## src/rtl/vga_fetch_pkg.sv

```systemverilog
// vga_fetch_pkg: shared types and helpers for the VGA pixel fetcher.
package vga_fetch_pkg;

  // One RGB332 pixel as stored in the framebuffer.
  typedef struct packed {
    logic [2:0] r;
    logic [2:0] g;
    logic [1:0] b;
  } rgb332_t;

  // Fetcher control states.
  typedef enum logic [1:0] {
    WAIT_FRAME = 2'd0,
    FETCH      = 2'd1,
    DONE       = 2'd2
  } fetch_state_t;

  // Number of visible pixels in one frame (FRAME_PIXELS).
  function automatic int unsigned frame_pixels(input int unsigned h_active,
                                               input int unsigned v_active);
    return h_active * v_active;
  endfunction

endpackage

```

## src/rtl/pixel_fifo.sv

```systemverilog
// pixel_fifo: synchronous show-ahead FIFO of RGB332 pixels.
// The head entry is visible on `head` without a pop; `head` reads 0 when empty.
// Flush has priority over push and pop.
module pixel_fifo
  import vga_fetch_pkg::*;
#(
  parameter int DEPTH = 16,
  localparam int PTR_W = $clog2(DEPTH)
) (
  input  logic           clk,
  input  logic           rst,
  input  logic           push,
  input  logic           pop,
  input  logic           flush,
  input  rgb332_t        din,
  output rgb332_t        head,
  output logic [PTR_W:0] count,
  output logic           empty,
  output logic           full
);

  rgb332_t          mem [DEPTH];
  logic [PTR_W-1:0] rd_ptr;
  logic [PTR_W-1:0] wr_ptr;
  logic             do_push;
  logic             do_pop;

  assign empty   = (count == '0);
  assign full    = (count == (PTR_W+1)'(DEPTH));
  assign do_push = push & ~full;
  assign do_pop  = pop & ~empty;
  assign head    = empty ? rgb332_t'('0) : mem[rd_ptr];

  // Storage write port.
  // NOTE: the data array has no reset; only pointers and count define validity,
  // so resetting the array would add logic without changing behaviour.
  always_ff @(posedge clk) begin
    if (do_push) mem[wr_ptr] <= din;
  end

  // Pointer and occupancy tracking; flush empties the FIFO in one cycle.
  // NOTE: sequential state uses non-blocking assignments so every register
  // samples pre-edge values regardless of statement order.
  always_ff @(posedge clk) begin
    if (rst || flush) begin
      rd_ptr <= '0;
      wr_ptr <= '0;
      count  <= '0;
    end else begin
      if (do_push) wr_ptr <= wr_ptr + 1'b1;
      if (do_pop)  rd_ptr <= rd_ptr + 1'b1;
      if (do_push && !do_pop)      count <= count + 1'b1;
      else if (!do_push && do_pop) count <= count - 1'b1;
    end
  end

endmodule

```

## src/rtl/vga_pixel_fetcher.sv

```systemverilog
// vga_pixel_fetcher: streams one frame of RGB332 pixels from a framebuffer
// into a show-ahead FIFO feeding the VGA driver. Restarts on every vsync rise.
// Optional build macro VGA_FETCH_STATS_EN adds the 16-bit underflow_cnt port.
module vga_pixel_fetcher
  import vga_fetch_pkg::*;
#(
  parameter int H_ACTIVE   = 640,
  parameter int V_ACTIVE   = 480,
  parameter int FIFO_DEPTH = 16,
  parameter int ADDR_W     = 19,
  localparam int CNT_W     = $clog2(FIFO_DEPTH) + 1
) (
  input  logic              clk25MHz,
  input  logic              rst,
  input  logic              en,
  input  logic              need_pixel,
  input  logic              vsync,
  output logic              mem_req,
  output logic [ADDR_W-1:0] mem_addr,
  input  logic              mem_ready,
  input  logic              mem_rvalid,
  input  logic [7:0]        mem_rdata,
  output logic [7:0]        colors,
  output logic              underflow,
  output logic [CNT_W-1:0]  fill_level
`ifdef VGA_FETCH_STATS_EN
  ,
  output logic [15:0]       underflow_cnt
`endif
);

  localparam int unsigned       PIXELS    = frame_pixels(H_ACTIVE, V_ACTIVE);
  localparam logic [ADDR_W-1:0] LAST_ADDR = ADDR_W'(PIXELS - 1);

  fetch_state_t     state_q, state_d;
  logic             vsync_q;
  logic             frame_start;
  logic             accept;
  logic             pop_req;
  logic             underflow_hit;
  logic             mem_req_d;
  logic [ADDR_W-1:0] mem_addr_d;
  logic [CNT_W-1:0] out_q, out_d;
  logic [CNT_W-1:0] discard_q, discard_d;
  logic             underflow_d;
  logic [CNT_W-1:0] count_next;
  logic [CNT_W:0]   credit_sum;

  logic             fifo_push;
  logic             fifo_pop;
  logic             fifo_empty;
  logic             fifo_full;
  logic [CNT_W-1:0] fifo_count;
  rgb332_t          fifo_head;

  assign frame_start   = vsync & ~vsync_q;
  assign accept        = mem_req & mem_ready;
  assign pop_req       = need_pixel & en;
  assign underflow_hit = pop_req & fifo_empty;
  // Responses to requests issued before the last frame start are dropped.
  assign fifo_push     = mem_rvalid & (discard_q == '0) & ~fifo_full;
  assign fifo_pop      = pop_req & ~fifo_empty;

  pixel_fifo #(.DEPTH(FIFO_DEPTH)) u_fifo (
    .clk   (clk25MHz),
    .rst   (rst),
    .push  (fifo_push),
    .pop   (fifo_pop),
    .flush (frame_start),
    .din   (rgb332_t'(mem_rdata)),
    .head  (fifo_head),
    .count (fifo_count),
    .empty (fifo_empty),
    .full  (fifo_full)
  );

  assign colors     = fifo_head;
  assign fill_level = fifo_count;

  // Predict next-cycle FIFO occupancy so credit is judged on the values
  // that hold when a newly raised request becomes visible.
  // NOTE: every always_comb output gets a default first so no path leaves it
  // unassigned, which would otherwise infer a latch.
  always_comb begin
    count_next = fifo_count;
    if (frame_start)               count_next = '0;
    else if (fifo_push && !fifo_pop) count_next = fifo_count + 1'b1;
    else if (!fifo_push && fifo_pop) count_next = fifo_count - 1'b1;
  end

  // Next-state, request handshake, credit and bookkeeping.
  always_comb begin
    state_d     = state_q;
    mem_req_d   = mem_req;
    mem_addr_d  = mem_addr;
    out_d       = out_q;
    discard_d   = discard_q;
    underflow_d = underflow | underflow_hit;
    credit_sum  = '0;

    unique case ({accept, mem_rvalid})
      2'b10:   out_d = out_q + 1'b1;
      2'b01:   out_d = out_q - 1'b1;
      default: out_d = out_q;
    endcase

    if (mem_rvalid && discard_q != '0) discard_d = discard_q - 1'b1;

    unique case (state_q)
      FETCH:      if (accept && mem_addr == LAST_ADDR) state_d = DONE;
      WAIT_FRAME: state_d = WAIT_FRAME;
      DONE:       state_d = DONE;
      default:    state_d = WAIT_FRAME;
    endcase

    // The address stops on the last pixel rather than wrapping.
    if (accept && mem_addr != LAST_ADDR) mem_addr_d = mem_addr + 1'b1;

    // A pending request holds until accepted; otherwise raise on credit.
    credit_sum = {1'b0, count_next} + {1'b0, out_d};
    if (mem_req && !accept) mem_req_d = 1'b1;
    else mem_req_d = (state_d == FETCH) && (credit_sum < (CNT_W+1)'(FIFO_DEPTH));

    // Frame start abandons any unaccepted request and marks every
    // in-flight read as stale.
    if (frame_start) begin
      state_d     = FETCH;
      mem_req_d   = 1'b0;
      mem_addr_d  = '0;
      discard_d   = out_d;
      underflow_d = 1'b0;
    end
  end

  // Control and handshake registers.
  always_ff @(posedge clk25MHz) begin
    if (rst) begin
      state_q   <= WAIT_FRAME;
      vsync_q   <= 1'b0;
      mem_req   <= 1'b0;
      mem_addr  <= '0;
      out_q     <= '0;
      discard_q <= '0;
      underflow <= 1'b0;
    end else begin
      state_q   <= state_d;
      vsync_q   <= vsync;
      mem_req   <= mem_req_d;
      mem_addr  <= mem_addr_d;
      out_q     <= out_d;
      discard_q <= discard_d;
      underflow <= underflow_d;
    end
  end

`ifdef VGA_FETCH_STATS_EN
  logic [15:0] ucnt_q;

  // Per-frame saturating count of pops attempted on an empty FIFO.
  always_ff @(posedge clk25MHz) begin
    if (rst || frame_start)                      ucnt_q <= '0;
    else if (underflow_hit && ucnt_q != 16'hFFFF) ucnt_q <= ucnt_q + 1'b1;
  end

  assign underflow_cnt = ucnt_q;
`endif

endmodule
```

## config.mk

```make
export PLATFORM = asap7
export DESIGN_NAME = vga_pixel_fetcher
export DESIGN_NICKNAME = d
export VERILOG_FILES = /design/src/rtl/vga_fetch_pkg.sv /design/src/rtl/pixel_fifo.sv /design/src/rtl/vga_pixel_fetcher.sv
export SDC_FILE = /design/constraint.sdc
export NUM_CORES = 1
export LEC_CHECK = 0
export BUFFER_PORTS_ARGS = -buffer_cell BUFx2_ASAP7_75t_R
export CAP_MARGIN = 10
export CORE_ASPECT_RATIO = 1.1
export CORE_UTILIZATION = 40
export CORNER = BC
export DETAILED_ROUTE_END_ITERATION = 7
export PLACE_DENSITY_LB_ADDON = 0.1
export REMOVE_ABC_BUFFERS = 1
export SLEW_MARGIN = 30
export SYNTH_ARGS = -nofsm -noshare
export SYNTH_HDL_FRONTEND = slang
export SYNTH_SLANG_ARGS = --single-unit
```

## constraint.sdc

```tcl
# times in ps, capacitances in fF
create_clock -name clk25MHz -period 730 [get_ports clk25MHz]
set_clock_uncertainty 20 [all_clocks]
set_input_delay 0 -clock clk25MHz [delete_from_list [all_inputs] [get_ports clk25MHz]]
set_output_delay 0 -clock clk25MHz [all_outputs]
set_load 1 [all_outputs]
```

* After elaboration in Yosys (flattened, before gate mapping)
Memories as Yosys holds them, arrays and structs flattened. A register that Yosys moved wholly into a read port is not among the register bits. Cells that the tools add are included.
Operators by class: reductions and logical operators 21, $add $sub $neg 9, order comparisons 1, bitwise operators 13, equality and inequality tests 8, muxes and demuxes 17
Operators by type and width (number):
- 5-bit two-way mux | 7
- 19-bit by 1-bit adder with 19-bit output (second input constant) | 1
- 19-bit equality test (second input constant) | 1
- 19-bit != test (second input constant) | 1
- 5-bit by 1-bit subtractor with 5-bit output (second input constant) | 3
- 5-bit by 1-bit adder with 5-bit output (second input constant) | 2
- 5-bit logical NOT | 2
- 5-bit one-hot mux with 2 select lines | 1
- 1-bit bitwise AND | 9
- 1-bit logical AND | 9
- 4-bit by 1-bit adder with 4-bit output (second input constant) | 2
- 4-bit two-way mux | 2
- 8-bit two-way mux | 1
- 5-bit by 5-bit adder with 6-bit output | 1
- 2-bit by 1-bit equality test with 1-bit output (second input constant) | 3
- 6-bit by 5-bit < comparator with 1-bit output (second input constant) | 1
- 5-bit equality test (second input constant) | 1
- 1-bit logical NOT | 5
- 5-bit nonzero test | 1
- 2-bit equality test (second input constant) | 2
- 1-bit two-way mux | 4
- 2-bit one-hot mux with 2 select lines | 1
- 2-bit nonzero test | 2
- 1-bit inverter | 3
- 4 further kinds | 4
Storage, ports and cells: bits of input ports 15, register bits after elaboration 47, logic and storage cells 81, output and inout port bits 34, memories kept 1, memory bits (writable) 128
Memories:
- u_fifo.mem | words 16, width 8, rd ports 1, clocked after Yosys merged registers in 1, write ports 1, RTL line pixel_fifo.sv:22 | rgb332_t mem [DEPTH];

* Depth between registers and ports, before layout
Gate-level depths: netlist of run 1.
word-level depth 12, mapped depth 12, depth with buffers taken out 12

* Hierarchy
A second synthesis of run 1 with hierarchy kept.
Second synthesis, totals: cells, all modules 1025, area total of the unflattened synthesis 128.756 sq um
By module, submodules not included:
- pixel_fifo | cells an instance 788, instances 1, seq. area each 42.282 sq um, area an instance 99.611 sq um
- vga_pixel_fetcher | cells an instance 237, instances 1, seq. area each 9.914 sq um, area an instance 29.145 sq um

* Worst setup path after synthesis of run 1
OpenSTA, ideal clock, no wires.
path kind register to register, start point register u_fifo.count[1], end point register mem_req, arrival time 271.1 ps, data required time 703.1 ps, slack 432.0 ps, buffers on the path 1, cell stages (with the launch flop) 10, period minus slack after synthesis 298.0 ps, library setup time 6.9 ps, path through DFFHQNx1 BUFx6f AND4x2 AOI211x1 OR4x1 OA211x2 OR3x1 AND3x1 OA22x2 OA21x2
On the way: longest elaborated chain between the ends 12, elaborated cells between the ends (all ways) 19, those cells by class 3 x add/sub; 1 x order compare; 1 x eq/ne; 4 x mux; 4 x bitwise; 6 x reduce/logical
Ends and longest elaborated chain:
- from (decl) | RTL line pixel_fifo.sv:17 | output logic [PTR_W:0] count,
- from (signal assigned) | RTL line pixel_fifo.sv:52 | if (do_push && !do_pop) count <= count + 1'b1;
- from (signal assigned) | RTL line pixel_fifo.sv:53 | else if (!do_push && do_pop) count <= count - 1'b1;
- parallel branches: the longest is 6 deep, another holds 5-bit by 1-bit subtractor with 5-bit output
- 5-bit two-way mux * | RTL line vga_pixel_fetcher.sv:87 | else if (fifo_push && !fifo_pop) count_next = fifo_count + 1'b1;
- 5-bit two-way mux * | RTL line vga_pixel_fetcher.sv:86 | if (frame_start) count_next = '0;
- 5-bit by 5-bit adder with 6-bit output * | RTL line vga_pixel_fetcher.sv:120 | credit_sum = {1'b0, count_next} + {1'b0, out_d};
- 6-bit by 5-bit < comparator with 1-bit output * | RTL line vga_pixel_fetcher.sv:122 | else mem_req_d = (state_d == FETCH) && (credit_sum < (CNT_W+1)'(FIFO_DEPTH));
- 1-bit logical AND * | RTL line vga_pixel_fetcher.sv:122
- 1-bit two-way mux * | RTL line vga_pixel_fetcher.sv:121 | if (mem_req && !accept) mem_req_d = 1'b1;
- to (signal assigned) | RTL line vga_pixel_fetcher.sv:148 | mem_req <= mem_req_d;
- to (decl) | RTL line vga_pixel_fetcher.sv:18 | output logic mem_req,
Mark *: on every way between the ends. A chain may end at the register's enable or synchronous reset.

==> results_dict.tcl, run 1 <==
set metrics [dict create \
    status "finished, final reports clean" \
    crit_fanout 33 \
    end_kind "output port" \
    yosysWarnings 1 \
    ant_nets 0 \
    cts-root-buf "BUFx4" \
    holdBufCountCts 90 \
    wire_per_inst_um 2.046 \
    drt_iter0_drc 159 \
    cts_resized 0 \
    p_per_area_nw_per_um2 6910 \
    crit_type "flip-flop to output port" \
    coreArea_um2 311.3 \
    p_total_uw 991.1 \
    rsz0062_at_grt "no" \
    antenna_cells 0 \
    gr-total-overflow 0 \
    setup_viol 0 \
    grt_pass1_wl_mm 4.039 \
    start_kind "flip-flop" \
    netlist_instances 1019 \
    power_frac_clock 0.373 \
    num-fill-cells 1644 \
    cts_tree "done" \
    viasPerCell 6.903 \
    die_w_um 18.99 \
    placed_cells 1139 \
    final_cell_count_no_fill 1263 \
    cts_setup_buffers 0 \
    fin_crit_sh 0.5942 \
    syn_to_final_growth_pct 12.96 \
    grtUsageTotal 0.08094 \
    min_period_ps 433.8 \
    p_sw_frac 0.2566 \
    wl_m4_um 115 \
    grt_pass1_vias 8031 \
    timing.final.ws_setup_ps 296.2 \
    drt-m2-wl_mm 1.099 \
    ir_worst_vdd_mv 2.113 \
    clk_path_buf_depth 2 \
    wl_mm 2.584 \
    drc_errors 0 \
    maxSlewHeadroom 0.4988 \
    p_int_uw 736.7 \
    clk_pin_slew_worst_paths_ps 14 \
    grt_max_degree 83 \
    setup_tns_ps 0 \
    die-area_um2 392.8 \
    multi_input_area_um2 65.04 \
    cp.arrival_ps 414 \
    finalHoldViolCount 0 \
    dp_hpwl_mm 1.718 \
    final_nets 1131 \
    maxSlewViolCount 0 \
    hold_ws_ps 3.604 \
    ys_seq_area_frac 0.4111 \
    async_reset_ff_frac 0 \
    leakagePower_nw 100.2 \
    drive_above_1_share 0.3851 \
    clk_latency_ps 65 \
    synth.distinct_cells 32 \
    drtPass1Iterations 3 \
    synth_area_um2 127.0 \
    port_buffers 48 \
    initial_utilization 0.4079 \
    min_path_type "input port to flip-flop" \
    seq_area_um2 52.23 \
    postSynthAreaPerCell_um2 0.1246 \
    combPwrFrac 0.189 \
    num_vias 8718 \
    pre_cts_ws_ps 370.5 \
    power_frac_seq 0.437 \
    cts_sinks 179 \
    ys_ff_latch 179 \
    max_freq_mhz 2305 \
    crit_required_ps 710 \
    die_h_um 20.69 \
    worstMarginPinSlew_ps 160.4 \
    htreeDepth 4 \
    ys.flop_type "DFFHQNx1" \
    ioPinCount 49 \
    num_rows 68 \
    place.gp.congestion 0.5487 \
    cts_buffers 17 \
    drv_cap 0 \
    switchingPower_uw 254.3 \
    route.m3.wl_mm 1.323 \
]
## registers in the layout (all words and copies together) (netlist names), named ones only
signal,flops
mem_addr,19
state_q,2
out_q,5
u_fifo.mem,128
u_fifo.count,5
discard_q,5
u_fifo.wr_ptr,4
underflow,1
u_fifo.rd_ptr,4
vsync_q,1
mem_req,1
## critical path: stages, from the launching register on
cell	delay (ps)
DFFHQNx1	103
INVx1	94
OA211x2	63
OR3x1	20
OA211x2	26
OA21x2	18
BUFx2	14
## layer usage
layer  vias to the layer above  share of wire  track usage
M5                           0          0.017      0.02042
M2                        4846           0.43       0.1808
M6                           0              0            0
M7                           -              0            0
M3                         257           0.51       0.1721
M1                        3578              -            -
M4                          37          0.045      0.01834
## power groups by stage
stage	clock network (mW)	registers [mW]	logic, mW
2_1_floorplan	0	0.445	0.148
3_5_place_dp	0	0.446	0.175
4_1_cts	0.375	0.434	0.189
6_report	0.370	0.433	0.188
5_1_grt	0.386	0.435	0.197
3_3_place_gp	0	0.447	0.175
## kinds of logic after synthesis
logic type / after synthesis / synth area share
AO/OA/AOI/OAI: 288 / 0.2365
flip-flops: 179 / 0.4111
AND/OR/NAND/NOR: 356 / 0.2500
XOR/XNOR: 17 / 0.02147
adder cells (fa/ha/maj): 3 / 0.004248
buffers and inverters: 176 / 0.07670
## final timing paths
kind | startpoint | to | slack (ps) | depth (start not counted)
max | flip-flop | colors[3] | 296 | 6
min | rst | state_q[0] | 4 | 8
max reg2reg | u_fifo.count[0] | u_fifo.mem[4][2] | 401 | 5
min reg2reg | u_fifo.rd_ptr[1] | flip-flop | 24 | 2
## layout make-up
cell class                 instances  area share
clock buffer                      24     0.03690
sequential                       179      0.3641
multi-input combinational        664      0.4534
inverter                         111     0.03385
clock inverter                     8    0.008843
tap                              136     0.02765
timing repair buffer             141     0.07522
## synth_stat cells (4+ instances only)
cell	n	area [um^2]
AND2x2	29	2.537
INVx1	111	4.855
AO21x1	68	5.949
OA21x2	130	13.27
AND3x1	37	3.237
XNOR2x2	15	2.406
DFFHQNx1	179	52.20
OR3x1	50	4.374
BUFx2	63	4.593
OA211x2	71	8.281
AOI21x1	4	0.4666
OR2x2	8	0.6998
NAND2x1	174	15.22
OR4x1	8	0.8165
OAI21x1	6	0.6998
NOR2x1	38	3.324
## per-stage QoR
| step | util | cell area, um^2 |
|---|---|---|
| floorplan | - | 122.1 |
| global placement | 0.4165 | 129.7 |
| detailed placement | 0.4165 | 129.7 |
| CTS | 0.4587 | 142.8 |
| global route | 0.4608 | 143.4 |
| finish | 0.4608 | 143.4 |
## placed cells by master (no fill, tap or decap), types with 2 or more instances in the layout
master        synthesis  routed
AND2x2               29      29
AND3x1               37      37
AND4x1                3       3
AO21x1               68      68
AO221x1               2       2
AO32x1                2       2
AOI21x1               4       4
BUFx10                0      16
BUFx12                0       4
BUFx16f               0       2
BUFx2                63     138
BUFx24                0       2
CKINVDCx5p33          0       2
DFFHQNx1            179     178
FAx1                  2       2
INVx1               111     111
INVx5                 0       2
INVx6                 0       3
NAND2x1             174     174
NAND3x1               2       2
NOR2x1               38      38
NOR3x1                2       2
OA211x2              71      71
OA21x2              130     130
OA22x2                2       2
OAI21x1               6       6
OR2x2                 8       8
OR3x1                50      50
OR4x1                 8       8
OR5x1                 3       3
XNOR2x2              15      15
XOR2x2                2       2
Note: power is estimated with default switching activity, not from simulation.
==> inputs of run 2 (changes only) <==
- ABC_AREA: not set -> 1
- clock period: 730 -> 350 ps (I/O delays scaled with it)
==> run 2 against run 1 <==
Against the previous run:
- largest power group unchanged
- combinational power increased by 120%
- non-clock buffer count down 1
- largest cell class unchanged
- die area about the same
==> results_dict.tcl, run 2 <==
set metrics [dict create \
    wl_mm 2.604 \
    num_vias 8612 \
    synth_area_um2 126.8 \
    port_buffers 48 \
    htreeDepth 4 \
    timing.final.ws_setup_ps 26.28 \
    num-fill-cells 1662 \
    seq_area_um2 52.20 \
    worstMarginPinSlew_ps 142.6 \
    synth.largest_area_cell "DFFHQNx1" \
    ys_ff_latch 179 \
    initial_utilization 0.4087 \
    rsz0062_at_grt "no" \
    maxSlewHeadroom 0.5545 \
    coreArea_um2 310.3 \
    drive_above_1_share 0.3128 \
    ant_nets 0 \
    die_w_um 18.98 \
    maxSlewViolCount 0 \
    viasPerCell 6.951 \
    status "finished, final reports clean" \
    antenna_cells 0 \
    fin_crit_sh 0.9249 \
    drc_errors 0 \
    drtPass1Iterations 4 \
    clk_pin_slew_worst_paths_ps 13 \
    ir_worst_vdd_mv 3.950 \
    multi_input_area_um2 67.02 \
    finalHoldViolCount 0 \
    grtUsageTotal 0.08267 \
    final_nets 1107 \
    final_cell_mix "AO21x1, DFFHQNx1, BUFx2, NAND2x1, OA21x2" \
    die-area_um2 392.4 \
    grt_max_degree 65 \
    cts-root-buf "BUFx4" \
    netlist_instances 984 \
    cts_tree "done" \
    yosys-top-cells-count "AO21x1, DFFHQNx1, NAND2x1" \
    crit_required_ps 330 \
    leakagePower_nw 95.79 \
    drt_iter0_drc 121 \
    crit_fanout 26 \
    cts_sinks 179 \
    dp_hpwl_mm 1.685 \
    pre_cts_ws_ps 41.76 \
    max_freq_mhz 3089 \
    min_period_ps 323.7 \
    hold_ws_ps 5.475 \
    finalCoreUtilization 0.4595 \
    synth.distinct_cells 39 \
    postSynthAreaPerCell_um2 0.1289 \
    clk_latency_ps 64 \
    min_path_type "input port to flip-flop" \
    crit_type "flip-flop to output port" \
    syn_to_final_growth_pct 12.44 \
    yosys-top-cells-area "DFFHQNx1, AO21x1, OA21x2" \
    async_reset_ff_frac 0 \
    ys.flop_type "DFFHQNx1" \
    grt_pass1_vias 8032 \
    place.gp.congestion 0.5261 \
    cts_buffers 17 \
    ys_seq_area_frac 0.4115 \
    p_total_mw 2.078 \
    start_kind "flip-flop" \
    top_regs "u_fifo.mem x128, mem_addr x19" \
    largest_register_ffs 128 \
    gr-total-overflow 0 \
    die_h_um 20.68 \
    end_kind "output port" \
    setup_viol 0 \
    layout_commonest_cell "AO21x1" \
    num_rows 68 \
    synth_top_area_frac 0.4115 \
    ioPinCount 49 \
    synth.most_common_cell "AO21x1" \
    clk_path_buf_depth 2 \
    wire_per_inst_um 2.102 \
    drv_cap 0 \
    registers.top_by_ff_count "u_fifo.mem" \
    p_per_area_nw_per_um2 14570 \
    cp.arrival_ps 304 \
    yosysWarnings 1 \
    grt_pass1_wl_mm 4.125 \
]
-- run 2: cell count changes in the layout (fill, tap and decap cells not counted), sizes merged, moves of 7 or more --
| cell | previous run | this run |
|---|---|---|
| AO21 | 68 | 239 |
| OA211 | 71 | 2 |
| OR3 | 50 | 0 |
| NOR2 | 38 | 82 |
| INV | 117 | 75 |
| NAND2 | 174 | 134 |
| OA21 | 130 | 102 |
| AOI21 | 4 | 25 |
| XNOR2 | 15 | 3 |
| AND3 | 37 | 29 |
| OR2 | 8 | 1 |
| OR4 | 8 | 1 |
-- run 2: cell families after synthesis --
group / after synthesis / share of synthesized area
adders and majority gates: 3 / 0.004253
AOI/OAI and AO/OA: 386 / 0.2899
xor gates and xnor gates: 11 / 0.01402
buffers and inverters: 120 / 0.06001
DFF: 179 / 0.4115
and+or+nand+nor: 285 / 0.2203
-- run 2: worst max-delay path: stages, from the launching register on --
cell      delay (ps)
DFFHQNx1          39
INVx1             41
BUFx3             44
AO21x1            25
AO21x1            16
AO21x1            17
AO21x1            16
AOI21x1            9
BUFx2             18
-- run 2: path summary, 6_finish.rpt --
check | start | to | slack [ps] | cells past startpoint
min | mem_ready | mem_req | 5 | 10
min reg2reg | mem_addr[12] | mem_addr[12] | 20 | 1
max reg2reg | mem_req | mem_req | 50 | 14
max | flip-flop | colors[1] | 26 | 8
-- run 2: through the flow --
| step | TNS (ps) | std cells | area, um^2 |
|---|---|---|---|
| after floorplan | -666.1 | 931 | 122.3 |
| after global placement | 0 | 1122 | 130.4 |
| after detailed placement | 0 | 1122 | 130.4 |
| after CTS | 0 | 1239 | 142.6 |
| after global routing | 0 | 1239 | 142.6 |
| final | 0 | 1239 | 142.6 |
-- run 2: cell type report --
type / count / share of cell area
clock buffers: 22 / 0.03210
clock inverters: 10 / 0.01002
inverters: 67 / 0.02137
multi-input cells: 685 / 0.4700
flip-flops and latches: 179 / 0.3660
well taps: 136 / 0.02781
repair buffers: 140 / 0.07269
-- run 2: layer usage --
layer / vias up / wire length, um / GRT usage
M6: 0 / 0 / 0
M5: 0 / 43 / 0.01883
M1: 3494 / - / -
M3: 263 / 1324 / 0.1738
M4: 39 / 115 / 0.01864
M2: 4816 / 1121 / 0.1891
M7: - / 0 / 0
-- run 2: power breakdown --
group	switching (mW)	internal (mW)	total, mW
Combinational	0.198	0.213	0.411
Clock	0.324	0.391	0.714
Sequential	0.0540	0.898	0.952
-- run 2: repair_timing --
action | CTS | global route
hold buffers | 85 | 0
hold endpoints to repair | 179 | 0
setup buffers | 0 | 0
resized for setup | 0 | 0
==> inputs of run 3 (changes only) <==
- CORE_UTILIZATION: 40 -> 38
==> run 3 against run 2 <==
Against the previous run:
- die area is 4.7% higher
- critical path depth stayed put
- cell count is 0.40% higher
- clock power is 14% higher
- first-iteration DRC count is 9.9% higher
- worst hold slack better by 0.52 ps
- fmax is 2.8% higher
- critical endpoint is now colors[5]
==> results_dict.tcl, run 3 (synthesized netlist as in run 2, its figures left out) <==
set metrics [dict create \
    status "finished, final reports clean" \
    placed_cells 1127 \
    finalHoldViolCount 0 \
    layout_commonest_cell "AO21x1" \
    viasPerCell 6.783 \
    maxSlewHeadroom 0.5634 \
    registers.top_by_ff_count "u_fifo.mem" \
    place.gp.congestion 0.5278 \
    rsz0062_at_grt "no" \
    final_cell_count_no_fill 1244 \
    worstMarginPinSlew_ps 139.7 \
    die_w_um 19.42 \
    htreeDepth 4 \
    fin_crit_sh 0.8994 \
    finalCoreUtilization 0.4363 \
    drc_errors 0 \
    port_buffers 48 \
    min_period_ps 314.8 \
    dp_hpwl_mm 1.647 \
    p_per_area_nw_per_um2 15170 \
    grt_max_degree 65 \
    clk_path_buf_depth 2 \
    cts_setup_buffers 0 \
    drtPass1Iterations 3 \
    ant_nets 0 \
    p_total_mw 2.176 \
    grt_pass1_wl_mm 4.050 \
    setup_viol 0 \
    crit_fanout 41 \
    num-fill-cells 1742 \
    cp.arrival_ps 295 \
    final_nets 1108 \
    pre_cts_ws_ps 43.74 \
    grtUsageTotal 0.07790 \
    gr-total-overflow 0 \
    cts_sinks 179 \
    drt_iter0_drc 133 \
    end_kind "output port" \
    wl_mm 2.585 \
    cts-root-buf "BUFx4" \
    fin_area_um2 143.4 \
    num_rows 70 \
    start_kind "flip-flop" \
    cts_tree "done" \
    post_dp_cell_area_um2 130.6 \
    num_vias 8438 \
    largest_register_ffs 128 \
    final_cell_mix "AO21x1, DFFHQNx1, BUFx2, NAND2x1, OA21x2" \
    r2r-start "mem_req" \
    leakagePower_nw 97.01 \
    grt_pass1_vias 8016 \
    min-delay-start "mem_rdata[1]" \
    top_regs "u_fifo.mem x128, mem_addr x19" \
    maxSlewViolCount 0 \
    syn_to_final_growth_pct 13.06 \
    cts_buffers 17 \
    die-area_um2 410.9 \
    drive_above_1_share 0.3134 \
    antenna_cells 0 \
    wire_per_inst_um 2.078 \
    timing.final.ws_setup_ps 35.22 \
    ir_worst_vdd_mv 5.101 \
    min_path_type "input port to flip-flop" \
    crit_type "flip-flop to output port" \
    coreArea_um2 328.6 \
    max_freq_mhz 3177 \
    clk_latency_ps 64 \
    ioPinCount 49 \
    clk_pin_slew_worst_paths_ps 15 \
    drv_cap 0 \
    crit_required_ps 330 \
    die_h_um 21.16 \
    initial_utilization 0.3859 \
]
## run 3: power by group
group          leakage [nW]  internal [mW]  switching [mW]
combinational          65.9          0.212           0.198
clock                  6.29          0.505           0.308
sequential             24.8          0.899          0.0535
total                  97.0           1.62           0.559
## run 3: path summary, 6_finish.rpt
| kind | endpoint | slack [ps] | depth (start not counted) |
|---|---|---|---|
| worst max-delay path | colors[5] | 35 | 8 |
| worst min-delay path | u_fifo.mem[8][1] | 6 | 7 |
| worst max register to register | mem_req | 39 | 15 |
| worst min register to register | mem_addr[12] | 21 | 1 |
## run 3: routing by layer
metal | wire (um) | vias up | global-route usage
M7 | 0 | - | 0
M3 | 1295 | 199 | 0.1615
M1 | - | 3497 | -
M5 | 47 | 0 | 0.01845
M4 | 95 | 40 | 0.01721
M2 | 1146 | 4702 | 0.1803
M6 | 0 | 0 | 0
## run 3: worst max-delay path, cell delays in order (launching register included)
cell and delay (ps):
DFFHQNx1 40, INVx1 32, BUFx6f 33, AO21x1 26, AO21x1 16, AO21x1 17
AO21x1 18, AOI21x1 13, BUFx2 19
## run 3: through the flow
stage	hold slack [ps]	setup TNS (ps)
2_1_floorplan	-25.27	-666.1
3_3_place_gp	-3.107	0
3_5_place_dp	-3.199	0
4_1_cts	1.287	0
5_1_grt	4.980	0
6_report	5.997	0
## run 3: cell type report
type,count,area (um^2),area share
multi-input combinational,685,67.02,0.4674
tap,140,4.082,0.02847
clock inverter,5,0.4666,0.003254
clock buffer,27,6.124,0.04270
timing repair buffer,141,10.45,0.07290
inverter,67,3.047,0.02125
sequential,179,52.20,0.3640
## run 3: what timing repair did
action / CTS / global route
endpoints found under the hold margin: 179 / 0
gates resized for setup: 0 / 0
setup endpoints to repair: 0 / 0
hold buffers: 85 / 0
